File: src/rtl/lsu_mem_initiator.sv
// lsu_mem_initiator
//   Load/store front end for the byte-addressable data RAM. Takes one RISC-V
//   load/store from execute, issues a single RAM request (word lane data
//   replicated, byte mask), aligns/extends load data, and hands the result to
//   writeback. One transaction in flight at a time.
// Ports
//   clk, rstf                 clock, async active-low reset
//   t_req_*                   execute request (valid/ready, we, funct3, addr, data, rd)
//   i_mem_*                   RAM request (valid/ready, we, byte addr, data, mask)
//   t_mem_valid/ready/data    RAM read return (pulse, no backpressure)
//   i_wb_*                    writeback result (valid/ready, data, rd, err)
module lsu_mem_initiator #(
  parameter int DEPTH = 8192,
  parameter int AW    = 32,
  localparam int MAW  = $clog2(DEPTH) + 2
) (
  input  logic           clk,
  input  logic           rstf,
  input  logic           t_req_valid,
  output logic           t_req_ready,
  input  logic           t_req_we,
  input  logic [2:0]     t_req_funct3,
  input  logic [AW-1:0]  t_req_addr,
  input  logic [31:0]    t_req_data,
  input  logic [4:0]     t_req_rd,
  output logic           i_mem_valid,
  input  logic           i_mem_ready,
  output logic           i_mem_we,
  output logic [MAW-1:0] i_mem_addr,
  output logic [31:0]    i_mem_data,
  output logic [3:0]     i_mem_mask,
  input  logic           t_mem_valid,
  output logic           t_mem_ready,
  input  logic [31:0]    t_mem_data,
  output logic           i_wb_valid,
  input  logic           i_wb_ready,
  output logic [31:0]    i_wb_data,
  output logic [4:0]     i_wb_rd,
  output logic [1:0]     i_wb_err
);

  typedef enum logic [1:0] {IDLE, REQ, WAIT, RESP} state_t;

  state_t      state, state_n;
  logic        ready_q;
  logic [2:0]  f3_q;
  logic [1:0]  off_q;
  logic [4:0]  rd_q;

  logic        accept;
  logic        f3_ok, misal, oor;
  logic [1:0]  err_in;
  logic [31:0] st_data;
  logic [3:0]  st_mask;
  logic [31:0] ld_sh, ld_ext;

  assign accept      = t_req_valid & t_req_ready;
  assign t_req_ready = ready_q;
  assign i_mem_valid = (state == REQ);
  assign t_mem_ready = (state == WAIT);
  assign i_wb_valid  = (state == RESP);

  // Request checks, evaluated on the incoming request
  always_comb begin
    f3_ok = 1'b0;
    case (t_req_funct3)
      3'b000, 3'b001, 3'b010: f3_ok = 1'b1;
      3'b100, 3'b101:         f3_ok = ~t_req_we;   // unsigned forms are load-only
      default:                f3_ok = 1'b0;
    endcase
    misal  = ((t_req_funct3[1:0] == 2'b01) & t_req_addr[0]) |
             ((t_req_funct3[1:0] == 2'b10) & (t_req_addr[1:0] != 2'b00));
    oor    = (t_req_addr >> MAW) != '0;
    err_in = !f3_ok ? 2'd3 : misal ? 2'd1 : oor ? 2'd2 : 2'd0;
  end

  // Store lane replication and byte mask
  always_comb begin
    st_data = t_req_data;
    st_mask = 4'b1111;
    case (t_req_funct3[1:0])
      2'b00: begin
        st_data = {4{t_req_data[7:0]}};
        st_mask = 4'b0001 << t_req_addr[1:0];
      end
      2'b01: begin
        st_data = {2{t_req_data[15:0]}};
        st_mask = 4'b0011 << t_req_addr[1:0];
      end
      default: ;
    endcase
  end

  // Load align and extend
  always_comb begin
    ld_sh  = t_mem_data >> {off_q, 3'b000};
    ld_ext = ld_sh;
    case (f3_q)
      3'b000:  ld_ext = {{24{ld_sh[7]}}, ld_sh[7:0]};
      3'b100:  ld_ext = {24'd0, ld_sh[7:0]};
      3'b001:  ld_ext = {{16{ld_sh[15]}}, ld_sh[15:0]};
      3'b101:  ld_ext = {16'd0, ld_sh[15:0]};
      default: ld_ext = ld_sh;
    endcase
  end

  always_ff @(posedge clk or negedge rstf)
    if (!rstf) state <= IDLE;
    else       state <= state_n;

  always_comb begin
    state_n = state;
    case (state)
      IDLE: if (accept)      state_n = (err_in != 2'd0) ? RESP : REQ;
      REQ:  if (i_mem_ready) state_n = i_mem_we ? RESP : WAIT;
      WAIT: if (t_mem_valid) state_n = RESP;
      RESP: if (i_wb_ready)  state_n = IDLE;
      default:               state_n = IDLE;
    endcase
  end

  always_ff @(posedge clk or negedge rstf) begin
    if (!rstf) begin
      ready_q    <= 1'b0;
      f3_q       <= '0;
      off_q      <= '0;
      rd_q       <= '0;
      i_mem_we   <= 1'b0;
      i_mem_addr <= '0;
      i_mem_data <= '0;
      i_mem_mask <= '0;
      i_wb_data  <= '0;
      i_wb_rd    <= '0;
      i_wb_err   <= '0;
    end else begin
      // Registered so ready stays low in reset and in the RESP handshake cycle
      ready_q <= (state_n == IDLE);
      if (accept) begin
        f3_q      <= t_req_funct3;
        off_q     <= t_req_addr[1:0];
        rd_q      <= t_req_rd;
        i_wb_err  <= err_in;
        i_wb_data <= '0;
        i_wb_rd   <= '0;
        if (err_in == 2'd0) begin
          i_mem_we   <= t_req_we;
          i_mem_addr <= t_req_addr[MAW-1:0];
          i_mem_data <= t_req_we ? st_data : 32'd0;
          i_mem_mask <= t_req_we ? st_mask : 4'b0000;
        end
      end
      if (state == WAIT && t_mem_valid) begin
        i_wb_data <= ld_ext;
        i_wb_rd   <= rd_q;
      end
    end
  end

endmodule

File: config.mk
export PLATFORM = ihp-sg13g2
export DESIGN_NAME = lsu_mem_initiator
export DESIGN_NICKNAME = d
export VERILOG_FILES = /design/src/rtl/lsu_mem_initiator.sv
export SDC_FILE = /design/constraint.sdc
export NUM_CORES = 1
export LEC_CHECK = 0
export BUFFER_PORTS_ARGS = -buffer_cell sg13g2_buf_2
export CAP_MARGIN = 20
export CORE_MARGIN = 25
export CORE_UTILIZATION = 52
export DETAILED_ROUTE_END_ITERATION = 10
export MAX_ROUTING_LAYER = Metal4
export PLACE_DENSITY = 0.8
export SLEW_MARGIN = 20
export SYNTH_ARGS = -nofsm -noshare
export SYNTH_HDL_FRONTEND = slang
export SYNTH_SLANG_ARGS = --single-unit
File: constraint.sdc
create_clock -name clk -period 1.2 [get_ports clk]
set_input_delay 0.18 -clock clk [delete_from_list [all_inputs] [get_ports clk]]
set_output_delay 0.18 -clock clk [all_outputs]
set_load 0.02 [all_outputs]
==> results of run 1 <==
[report_power, final]
group          internal, mW  switching, mW
combinational          1.54           1.61
clock                  1.03          0.845
sequential             5.66          0.264
total                  8.24           2.72
[placed cells by master, fill, tap and decap left out, types with 23 or more instances in the layout]
| cell type | instances |
|---|---|
| a21oi_1 | 29 |
| a22oi_1 | 25 |
| buf_1 | 73 |
| buf_2 | 217 |
| buf_8 | 23 |
| dfrbpq_1 | 104 |
| inv_1 | 32 |
| mux2_1 | 110 |
| nand2_1 | 61 |
| o21ai_1 | 35 |
[per-stage QoR]
| stage | util, % | setup TNS [ps] | area (um2) |
|---|---|---|---|
| 5_1_grt | 67.36 | 0 | 12580 |
| 2_1_floorplan | - | 0 | 9905 |
| 4_1_cts | 66.97 | 0 | 12510 |
| 3_3_place_gp | 64.56 | -1943 | 12060 |
| 3_5_place_dp | 64.64 | -3120 | 12070 |
| 6_report | 67.36 | 0 | 12580 |
[layer usage]
metal	routed length (um)	global-route usage, %	part of all wire, %
Metal4	507	0.01239	2.0
Metal3	10390	14.09	42
Metal5	0	-	0
Metal2	14000	24.26	56
[critical path: stages (launching register included)]
cell and delay (ps):
dfrbpq_1 260, mux2_1 200, a221oi_1 150, or4_1 160, buf_2 150, nand2_1 60
[cell type report]
| cell class | instances | area (um2) |
|---|---|---|
| clock inverters | 8 | 43.55 |
| multi-input cells | 331 | 4095 |
| repair buffers | 306 | 2827 |
| clock buffers | 17 | 391.9 |
| inverters | 24 | 130.6 |
| flip-flops and latches | 104 | 5095 |
| fillers | 880 | 6098 |
[state kept, by name, summed over array words and instances, names as in the netlist]
| name | count |
|---|---|
| t_req_ready | 1 |
| i_mem_addr | 15 |
| i_mem_data | 32 |
| i_mem_we | 1 |
| i_wb_rd | 5 |
| f3_q | 3 |
| i_wb_data | 32 |
| rd_q | 5 |
| off_q | 2 |
| i_wb_err | 2 |
| i_mem_mask | 4 |
| state | 2 |
[logic make-up after synthesis]
group,Yosys count,synth area share (%)
and+or+nand+nor,127,11.10
muxes,113,21.31
DFF,104,51.44
AOI/OAI and AO/OA,91,8.894
buffers and inverters,65,7.255
[timing repair]
| action | in CTS | in global routing |
|---|---|---|
| hold buffers | 0 | 1 |
| setup buffers | 0 | 4 |
| endpoints found under the setup margin | 0 | 30 |
| hold endpoints to repair | 0 | 1 |
| gates resized for setup | 0 | 6 |
[path summary, 6_finish.rpt]
| path | start | endpoint | slack (ps) | cells past startpoint |
|---|---|---|---|---|
| max in group asynchronous | rstf | i_mem_addr[5]$_DFFE_PN0P_ | 630 | 3 |
| worst max register to register | f3_q[0]$_DFFE_PN0P_ | i_wb_data[27]$_DFFE_PN0P_ | 100 | 5 |
| min in group asynchronous | rstf | i_wb_data[22]$_DFFE_PN0P_ | 200 | 2 |
| worst max-delay path | f3_q[0]$_DFFE_PN0P_ | i_wb_data[27]$_DFFE_PN0P_ | 100 | 5 |
| worst min register to register | i_wb_rd[4]$_DFFE_PN0P_ | i_wb_rd[4]$_DFFE_PN0P_ | 290 | 2 |
| worst min-delay path | t_req_addr[2] | i_mem_addr[2]$_DFFE_PN0P_ | 30 | 2 |
==> results.py, run 1 <==
metrics = {
    "sta": {
        "fin_ws_ps": 102.8,
        "fin_crit_sh_pct": 91.43,
        "setup_viol": 0,
        "fin_skew_ps": 3.115,
        "hold_violations": 0,
        "post-route-min-period_ps": 1097,
        "fmax_mhz": 911.4,
        "worstMarginPinSlew_ps": 268.9,
        "slew_headroom_pct": 89.28,
        "drv_fanout": 1,
        "hold_ws_ps": 30.96,
        "rsz0062_at_grt": "false",
        "maxSlewViolCount": 0,
    },
    "detailed_routing": {
        "drc_errors": 0,
        "drtIter0Drc": 321,
        "vias": 4736,
        "dr.pass1.iters": 4,
        "ant_nets": 0,
        "routedWlPerCell_um": 31.52,
        "wl_um": 24900,
        "via_per_inst": 5.995,
    },
    "floorplan": {
        "start_util_pct": 53.02,
        "die_x_um": 188.0,
        "rows": 36,
        "n_tap_cell": 0,
        "dieArea_mm2": 0.03535,
        "fp.dieH_um": 188.0,
        "ioPinCount": 206,
        "placeableCoreArea_mm2": 0.01868,
    },
    "grt": {
        "antenna_found_initial": 0,
        "globalRoute.totalOverflow": 0,
        "grt_max_degree": 17,
        "grt_pass1_vias": 5013,
        "gr-usage-all-layers_pct": 12.90,
        "grt_pass1_wl_um": 37270,
    },
    "synthesis": {
        "synth.area.top_cells": "dfrbpq_1, mux2_1, nand2_1, o21ai_1, a22oi_1",
        "yosysTopAreaCellShare_pct": 51.44,
        "yosysMostFrequentCell": "mux2_1",
        "synth_area_mm2": 0.009905,
        "synth_common_cells": "mux2_1, dfrbpq_1, nand2_1, o21ai_1, a21oi_1",
        "synth_seq_cells": 104,
        "postSynthAreaPerCell_um2": 19.81,
        "ys.flop_type": "dfrbpq_1",
        "synth.yosys.warnings": 1,
        "synth_nets": 611,
        "synth_cell_types": 27,
        "yosysTopAreaCell": "dfrbpq_1",
        "postSynthCellCount": 500,
        "ys_seq_area_share_pct": 51.44,
    },
    "worst_setup_path": {
        "cp-end-kind": "flip-flop",
        "path_max_fanout": 8,
        "arrival_ps": 1310,
        "cp.required_ps": 1420,
        "worstSetupPathType": "flip-flop to flip-flop",
        "cp-start-kind": "flip-flop",
    },
    "cells_and_area": {
        "final_cells": 790,
        "syn_to_final_growth_pct": 27.04,
        "drive_gt1_share_pct": 32.41,
        "fin_nets": 895,
        "num_antenna_cells": 0,
    },
    "run": {
        "max_cap_viol_count": 0,
    },
    "cts": {
        "clk_transition_reported_paths_ps": 40,
        "root_buffer": "buf_4",
        "cts_sinks": 104,
        "cts_tree": "done",
        "insertion_delay_ps": 340,
        "numCtsBuffers": 17,
        "cts_htree_levels": 4,
        "cts_max_path_buffers": 2,
    },
    "placement": {
        "dp_hpwl_um": 20930,
        "dpl_worst_slack_ps": -100.8,
        "gp_congestion": 0.7296,
        "portBuffers": 205,
        "placed_cells": 760,
    },
    "power": {
        "p_total_mw": 10.95,
        "irDropWorstVdd_mv": 7.818,
        "leakage_nw": 475.9,
        "power_density_mw_per_mm2": 870.6,
    },
    "status": {
        "violations": "max-fanout violations",
        "status": "complete, but fails checks",
    },
    "hold_path": {
        "hold_class": "primary input to flip-flop",
    },
}
Power figures use the tool's default switching activity.
==> run 2: changes to the inputs <==
--- a/config.mk
+++ b/config.mk
@@ -10,6 +10,6 @@
 export CORE_MARGIN = 25
-export CORE_UTILIZATION = 52
+export CORE_UTILIZATION = 56
 export DETAILED_ROUTE_END_ITERATION = 10
 export MAX_ROUTING_LAYER = Metal4
-export PLACE_DENSITY = 0.8
+export PLACE_DENSITY = 0.85
 export SLEW_MARGIN = 20
==> constraint.sdc (replaced) <==
create_clock -name clk -period 1.4 [get_ports clk]
set_input_delay 0.21 -clock clk [delete_from_list [all_inputs] [get_ports clk]]
set_output_delay 0.21 -clock clk [all_outputs]
set_load 0.01 [all_outputs]
==> run 2 against run 1 <==
The run still ends with max-fanout violations unresolved. Via count up 1.0%. Clock skew grew 2.2 ps. Hold slack better by 34 ps. Flip-flop and latch count unchanged. Clock-buffer cell count is the same. Register-to-register slack gained 50 ps. Total power fell by 17%. Largest power group unchanged. Global-route usage increased by 0.67 points. Core utilization up 5.1 points.
==> results.py, run 2 (same netlist as run 1, synthesis figures left out) <==
metrics = {
    "status": {
        "status": "complete, but fails checks",
        "violations": "max-fanout violations",
    },
    "sta": {
        "worstMarginPinSlew_ps": 320.0,
        "maxSlewViolCount": 0,
        "slew_headroom_pct": 87.24,
        "post-route-min-period_ps": 1244,
        "fin_tns_setup_ps": 0,
        "rsz0062_at_grt": "false",
        "fmax_mhz": 804.2,
        "fin_crit_sh_pct": 88.82,
        "hold_violations": 0,
        "fin_skew_ps": 5.345,
        "setup_viol": 0,
        "drv_fanout": 1,
    },
    "cts": {
        "insertion_delay_ps": 330,
        "root_buffer": "buf_4",
        "clk_transition_reported_paths_ps": 40,
        "cts_tree": "done",
        "cts_htree_levels": 4,
        "cts_max_path_buffers": 2,
        "cts_sinks": 104,
        "numCtsBuffers": 17,
        "postCtsResizedCells": 0,
        "cts_setup_buffers": 0,
        "postCtsHoldBufs": 0,
    },
    "floorplan": {
        "dieArea_mm2": 0.03349,
        "die_x_um": 183.0,
        "placeableCoreArea_mm2": 0.01703,
        "fp.dieH_um": 183.0,
        "start_util_pct": 58.17,
        "ioPinCount": 206,
        "rows": 34,
        "n_tap_cell": 0,
    },
    "cells_and_area": {
        "fillCellCount": 769,
        "multi_input_comb_area_mm2": 0.004091,
        "drive_gt1_share_pct": 32.08,
        "ff_latch_area_mm2": 0.005095,
        "num_antenna_cells": 0,
        "layout_common_cells": "buf_2, mux2_1, dfrbpq_1",
        "top_regs": "i_mem_data (32), i_wb_data (32), i_mem_addr (15)",
        "mostFrequentLayoutCell": "buf_2",
        "fin_nets": 878,
        "syn_to_final_growth_pct": 24.51,
    },
    "run": {
        "max_cap_viol_count": 0,
    },
    "grt": {
        "globalRoute.totalOverflow": 0,
        "grt_pass1_wl_um": 36900,
        "antenna_found_initial": 0,
        "grt_max_degree": 17,
        "gr-usage-all-layers_pct": 13.57,
        "grt_pass1_vias": 5005,
    },
    "power": {
        "p_total_mw": 9.114,
        "leakage_nw": 383.5,
        "power_density_mw_per_mm2": 739.0,
        "irDropWorstVdd_mv": 9.737,
    },
    "detailed_routing": {
        "drc_errors": 0,
        "via_per_inst": 6.190,
        "ant_nets": 0,
        "vias": 4785,
        "dr.pass1.iters": 4,
        "wl_metal2_um": 14190,
        "routedWlPerCell_um": 32.29,
        "wl_um": 24960,
        "drtIter0Drc": 307,
        "route.metal4.wl_um": 631,
        "wl_metal3_um": 10140,
    },
    "worst_setup_path": {
        "path_max_fanout": 8,
        "worstPathCellList": "nand3b_1 -> buf_1 -> buf_1 -> mux2_1",
        "cpMostUsedCell": "buf_1",
        "cp-end-kind": "flip-flop",
        "cp.required_ps": 1610,
        "cpPeakStageDelay_ps": 310,
        "cp-start-kind": "flip-flop",
        "arrival_ps": 1460,
        "worstSetupPathType": "flip-flop to flip-flop",
        "worst_path_max_delay_cell": "nand3b_1",
    },
    "hold_path": {
        "hold_class": "primary input to flip-flop",
    },
    "placement": {
        "gp_congestion": 0.7055,
        "dp_hpwl_um": 20990,
        "portBuffers": 205,
    },
}
## run 2: layout make-up
type                       instances  share of cell area, %
clock buffer                      17                  3.178
clock inverter                     8                 0.3531
inverter                          24                  1.059
multi-input combinational        331                  33.18
sequential                       104                  41.31
timing repair buffer             289                  20.92
## run 2: worst paths after layout
path,start,to,slack [ps],depth (start not counted)
worst min register to register,i_wb_data[4]$_DFFE_PN0P_,i_wb_data[4]$_DFFE_PN0P_,290,2
min in group asynchronous,rstf,i_mem_addr[6]$_DFFE_PN0P_,250,2
worst max-delay path,state[1]$_DFF_PN0_,i_wb_data[13]$_DFFE_PN0P_,160,4
worst min-delay path,t_req_addr[14],i_mem_addr[14]$_DFFE_PN0P_,70,2
worst max register to register,state[1]$_DFF_PN0_,i_wb_data[13]$_DFFE_PN0P_,160,4
max in group asynchronous,rstf,t_req_ready$_DFF_PN0_,740,5
## run 2: power by group
part	internal [mW]	switching, mW
clock network	0.879	0.722
logic	1.22	1.20
registers	4.86	0.233
total	6.96	2.16
## run 2: through the flow
| stage | utilization [%] | std cells | worst slack [ps] | cell area (um2) | hold slack [ps] |
|---|---|---|---|---|---|
| after floorplan | - | 500 | 237.2 | 9905 | 277.1 |
| after CTS | 72.43 | 773 | 144.3 | 12330 | 51.66 |
| final | 72.43 | 773 | 156.5 | 12330 | 65.22 |
| after global placement | 69.83 | 747 | 25.93 | 11890 | 275.5 |
| after detailed placement | 69.87 | 748 | -43.45 | 11900 | 279.9 |
| after global routing | 72.43 | 773 | 28.43 | 12330 | 35.06 |
## run 2: worst max-delay path, delay by kind of cell, from the launching register on
family                 cells  cell delay (ps)
AND/OR/NAND/NOR            1              310
multiplexers               1              160
flip-flops                 1              260
buffers and inverters      2              390
## run 2: metal layers
metal | track usage (%) | vias to the layer above | share of wire (%)
Metal1 | - | 2371 | -
Metal4 | 0.09328 | 0 | 2.5
Metal5 | - | - | 0
Metal3 | 14.08 | 116 | 41
Metal2 | 26.39 | 2298 | 57
==> run 3: changes to the inputs <==
- CORE_UTILIZATION: 56 -> 52
- PLACE_DENSITY: 0.85 -> 0.8
- clock period: 1.4 -> 1.28 ns (I/O delays scaled with it)
==> run 3 against run 2 <==
The flow still finishes with violations (max-fanout violations). Register-to-register slack got worse by 50 ps. Hold slack got worse by 26 ps. Setup slack lost 48 ps. Critical endpoint is now i_wb_data[30]$_DFFE_PN0P_.
==> results.py, run 3 (same netlist as run 1, synthesis figures left out) <==
metrics = {
    "floorplan": {
        "n_tap_cell": 0,
        "dieArea_mm2": 0.03535,
        "ioPinCount": 206,
        "die_x_um": 188.0,
        "fp.dieH_um": 188.0,
        "start_util_pct": 53.02,
        "rows": 36,
        "placeableCoreArea_mm2": 0.01868,
    },
    "cells_and_area": {
        "top_regs": "i_mem_data (32), i_wb_data (32), i_mem_addr (15)",
        "syn_to_final_growth_pct": 25.13,
        "num_antenna_cells": 0,
        "mostFrequentLayoutCell": "buf_2",
        "final_cells": 775,
        "fin_nets": 880,
        "drive_gt1_share_pct": 32.39,
        "ff_latch_area_mm2": 0.005095,
        "layout_common_cells": "buf_2, mux2_1, dfrbpq_1",
        "multi_input_comb_area_mm2": 0.004091,
        "fillCellCount": 883,
    },
    "cts": {
        "clk_transition_reported_paths_ps": 40,
        "cts_htree_levels": 4,
        "numCtsBuffers": 17,
        "cts_max_path_buffers": 2,
        "cts_setup_buffers": 0,
        "cts_sinks": 104,
        "insertion_delay_ps": 340,
        "cts_tree": "done",
        "root_buffer": "buf_4",
        "postCtsHoldBufs": 0,
    },
    "detailed_routing": {
        "vias": 4649,
        "drc_errors": 0,
        "dr.pass1.iters": 4,
        "routedWlPerCell_um": 31.76,
        "via_per_inst": 5.999,
        "wl_um": 24620,
        "ant_nets": 0,
        "drtIter0Drc": 248,
    },
    "worst_setup_path": {
        "worstPathCellList": "nand3b_1 -> buf_2 -> and2_1 -> buf_1 -> a22oi_1 -> nand2_1",
        "path_buf_inv": 2,
        "cpPeakStageDelay_ps": 260,
        "cpLargestDelayFamily": "simple AND/OR/NAND/NOR gates",
        "cp-start-kind": "flip-flop",
        "arrival_ps": 1390,
        "worstSetupPathType": "flip-flop to flip-flop",
        "path_max_fanout": 8,
        "cp.required_ps": 1500,
        "cp-end-kind": "flip-flop",
        "worst_path_max_delay_cell": "dfrbpq_1",
    },
    "power": {
        "comb_power_share_pct": 26.9,
        "power_density_mw_per_mm2": 808.1,
        "irDropWorstVdd_mv": 11.25,
        "p_clk_share_pct": 17.5,
        "cell_internal_pwr_mw": 7.656,
        "p_sw_share_pct": 23.55,
        "leakage_nw": 488.4,
        "switchingPower_mw": 2.359,
        "p_total_mw": 10.02,
        "pwr-share-seq_pct": 55.7,
    },
    "hold_path": {
        "hold_class": "primary input to flip-flop",
    },
    "sta": {
        "drv_fanout": 1,
        "hold_violations": 0,
        "slew_headroom_pct": 88.56,
        "fin_skew_ps": 7.361,
        "hold_ws_ps": 39.38,
        "rsz0062_at_grt": "false",
        "fin_crit_sh_pct": 91.50,
        "fmax_mhz": 853.9,
        "setup_viol": 0,
        "post-route-min-period_ps": 1171,
        "maxSlewViolCount": 0,
        "fin_ws_ps": 108.8,
        "worstMarginPinSlew_ps": 286.8,
    },
    "placement": {
        "gp_congestion": 0.7231,
        "portBuffers": 205,
        "dpl_worst_slack_ps": -119.8,
        "dp_hpwl_um": 20870,
        "placed_cells": 750,
    },
    "grt": {
        "antenna_found_initial": 0,
        "grt_pass1_vias": 5082,
        "grt_pass1_wl_um": 36970,
        "gr-usage-all-layers_pct": 12.81,
        "grt_max_degree": 17,
        "globalRoute.totalOverflow": 0,
    },
    "run": {
        "max_cap_viol_count": 0,
    },
    "status": {
        "status": "complete, but fails checks",
        "violations": "max-fanout violations",
    },
}
## run 3: cell types whose count changed in the layout (fill, tap and decap cells not counted)
cell | before | now
buf_8 | 20 | 24
buf_2 | 218 | 220
buf_4 | 4 | 1
buf_1 | 64 | 63
## run 3: path summary, 6_finish.rpt
| path | endpoint | cells after the start | slack, ps | start |
|---|---|---|---|---|
| worst max-delay path | i_wb_data[30]$_DFFE_PN0P_ | 6 | 110 | state[1]$_DFF_PN0_ |
| worst min-delay path | i_mem_addr[11]$_DFFE_PN0P_ | 2 | 40 | t_req_addr[11] |
| worst max register to register | i_wb_data[30]$_DFFE_PN0P_ | 6 | 110 | state[1]$_DFF_PN0_ |
| worst min register to register | i_wb_data[6]$_DFFE_PN0P_ | 2 | 290 | i_wb_data[6]$_DFFE_PN0P_ |
| max in group asynchronous | i_mem_addr[10]$_DFFE_PN0P_ | 3 | 720 | rstf |
| min in group asynchronous | i_mem_data[17]$_DFFE_PN0P_ | 2 | 230 | rstf |
## run 3: what timing repair did
item                                   in CTS  in global routing
endpoints found under the hold margin       0                  0
setup endpoints to repair                   0                  4
resized for setup                           0                  1
## run 3: metal layers
metal | track usage, % | routed length (um) | vias to the layer above
Metal1 | - | - | 2386
Metal2 | 23.48 | 13360 | 2153
Metal3 | 13.87 | 10280 | 110
Metal4 | 0.7807 | 983 | 0
Metal5 | - | 0 | -
## run 3: power by group through the flow
stage	Clock [mW]	Sequential, mW	Combinational, mW
floorplan	0	5.62	1.71
global placement	0	5.59	2.61
detailed placement	0	5.63	2.69
CTS	1.78	5.58	2.70
global route	1.91	5.63	2.96
finish	1.75	5.58	2.69
## run 3: through the flow
stage               TNS (ps)  instance area (um2)  utilization, %
detailed placement     -2594                11960           64.01
global placement      -821.4                11960           64.01
finish                     0                12390           66.35
CTS                        0                12390           66.34
global route               0                12390           66.35
floorplan                  0                 9905               -
## run 3: worst reg2reg max path, stage delays in order, from the launching register on
cell and delay (ps):
dfrbpq_1 260, nand3b_1 120, buf_2 130, and2_1 160
buf_1 180, a22oi_1 120, nand2_1 70
## run 3: layout make-up
type | instances | share of cell area (%)
flip-flops and latches | 104 | 41.11
multi-input cells | 331 | 33.01
repair buffers | 291 | 21.31
clock buffers | 17 | 3.162
inverters | 24 | 1.054
clock inverters | 8 | 0.3513
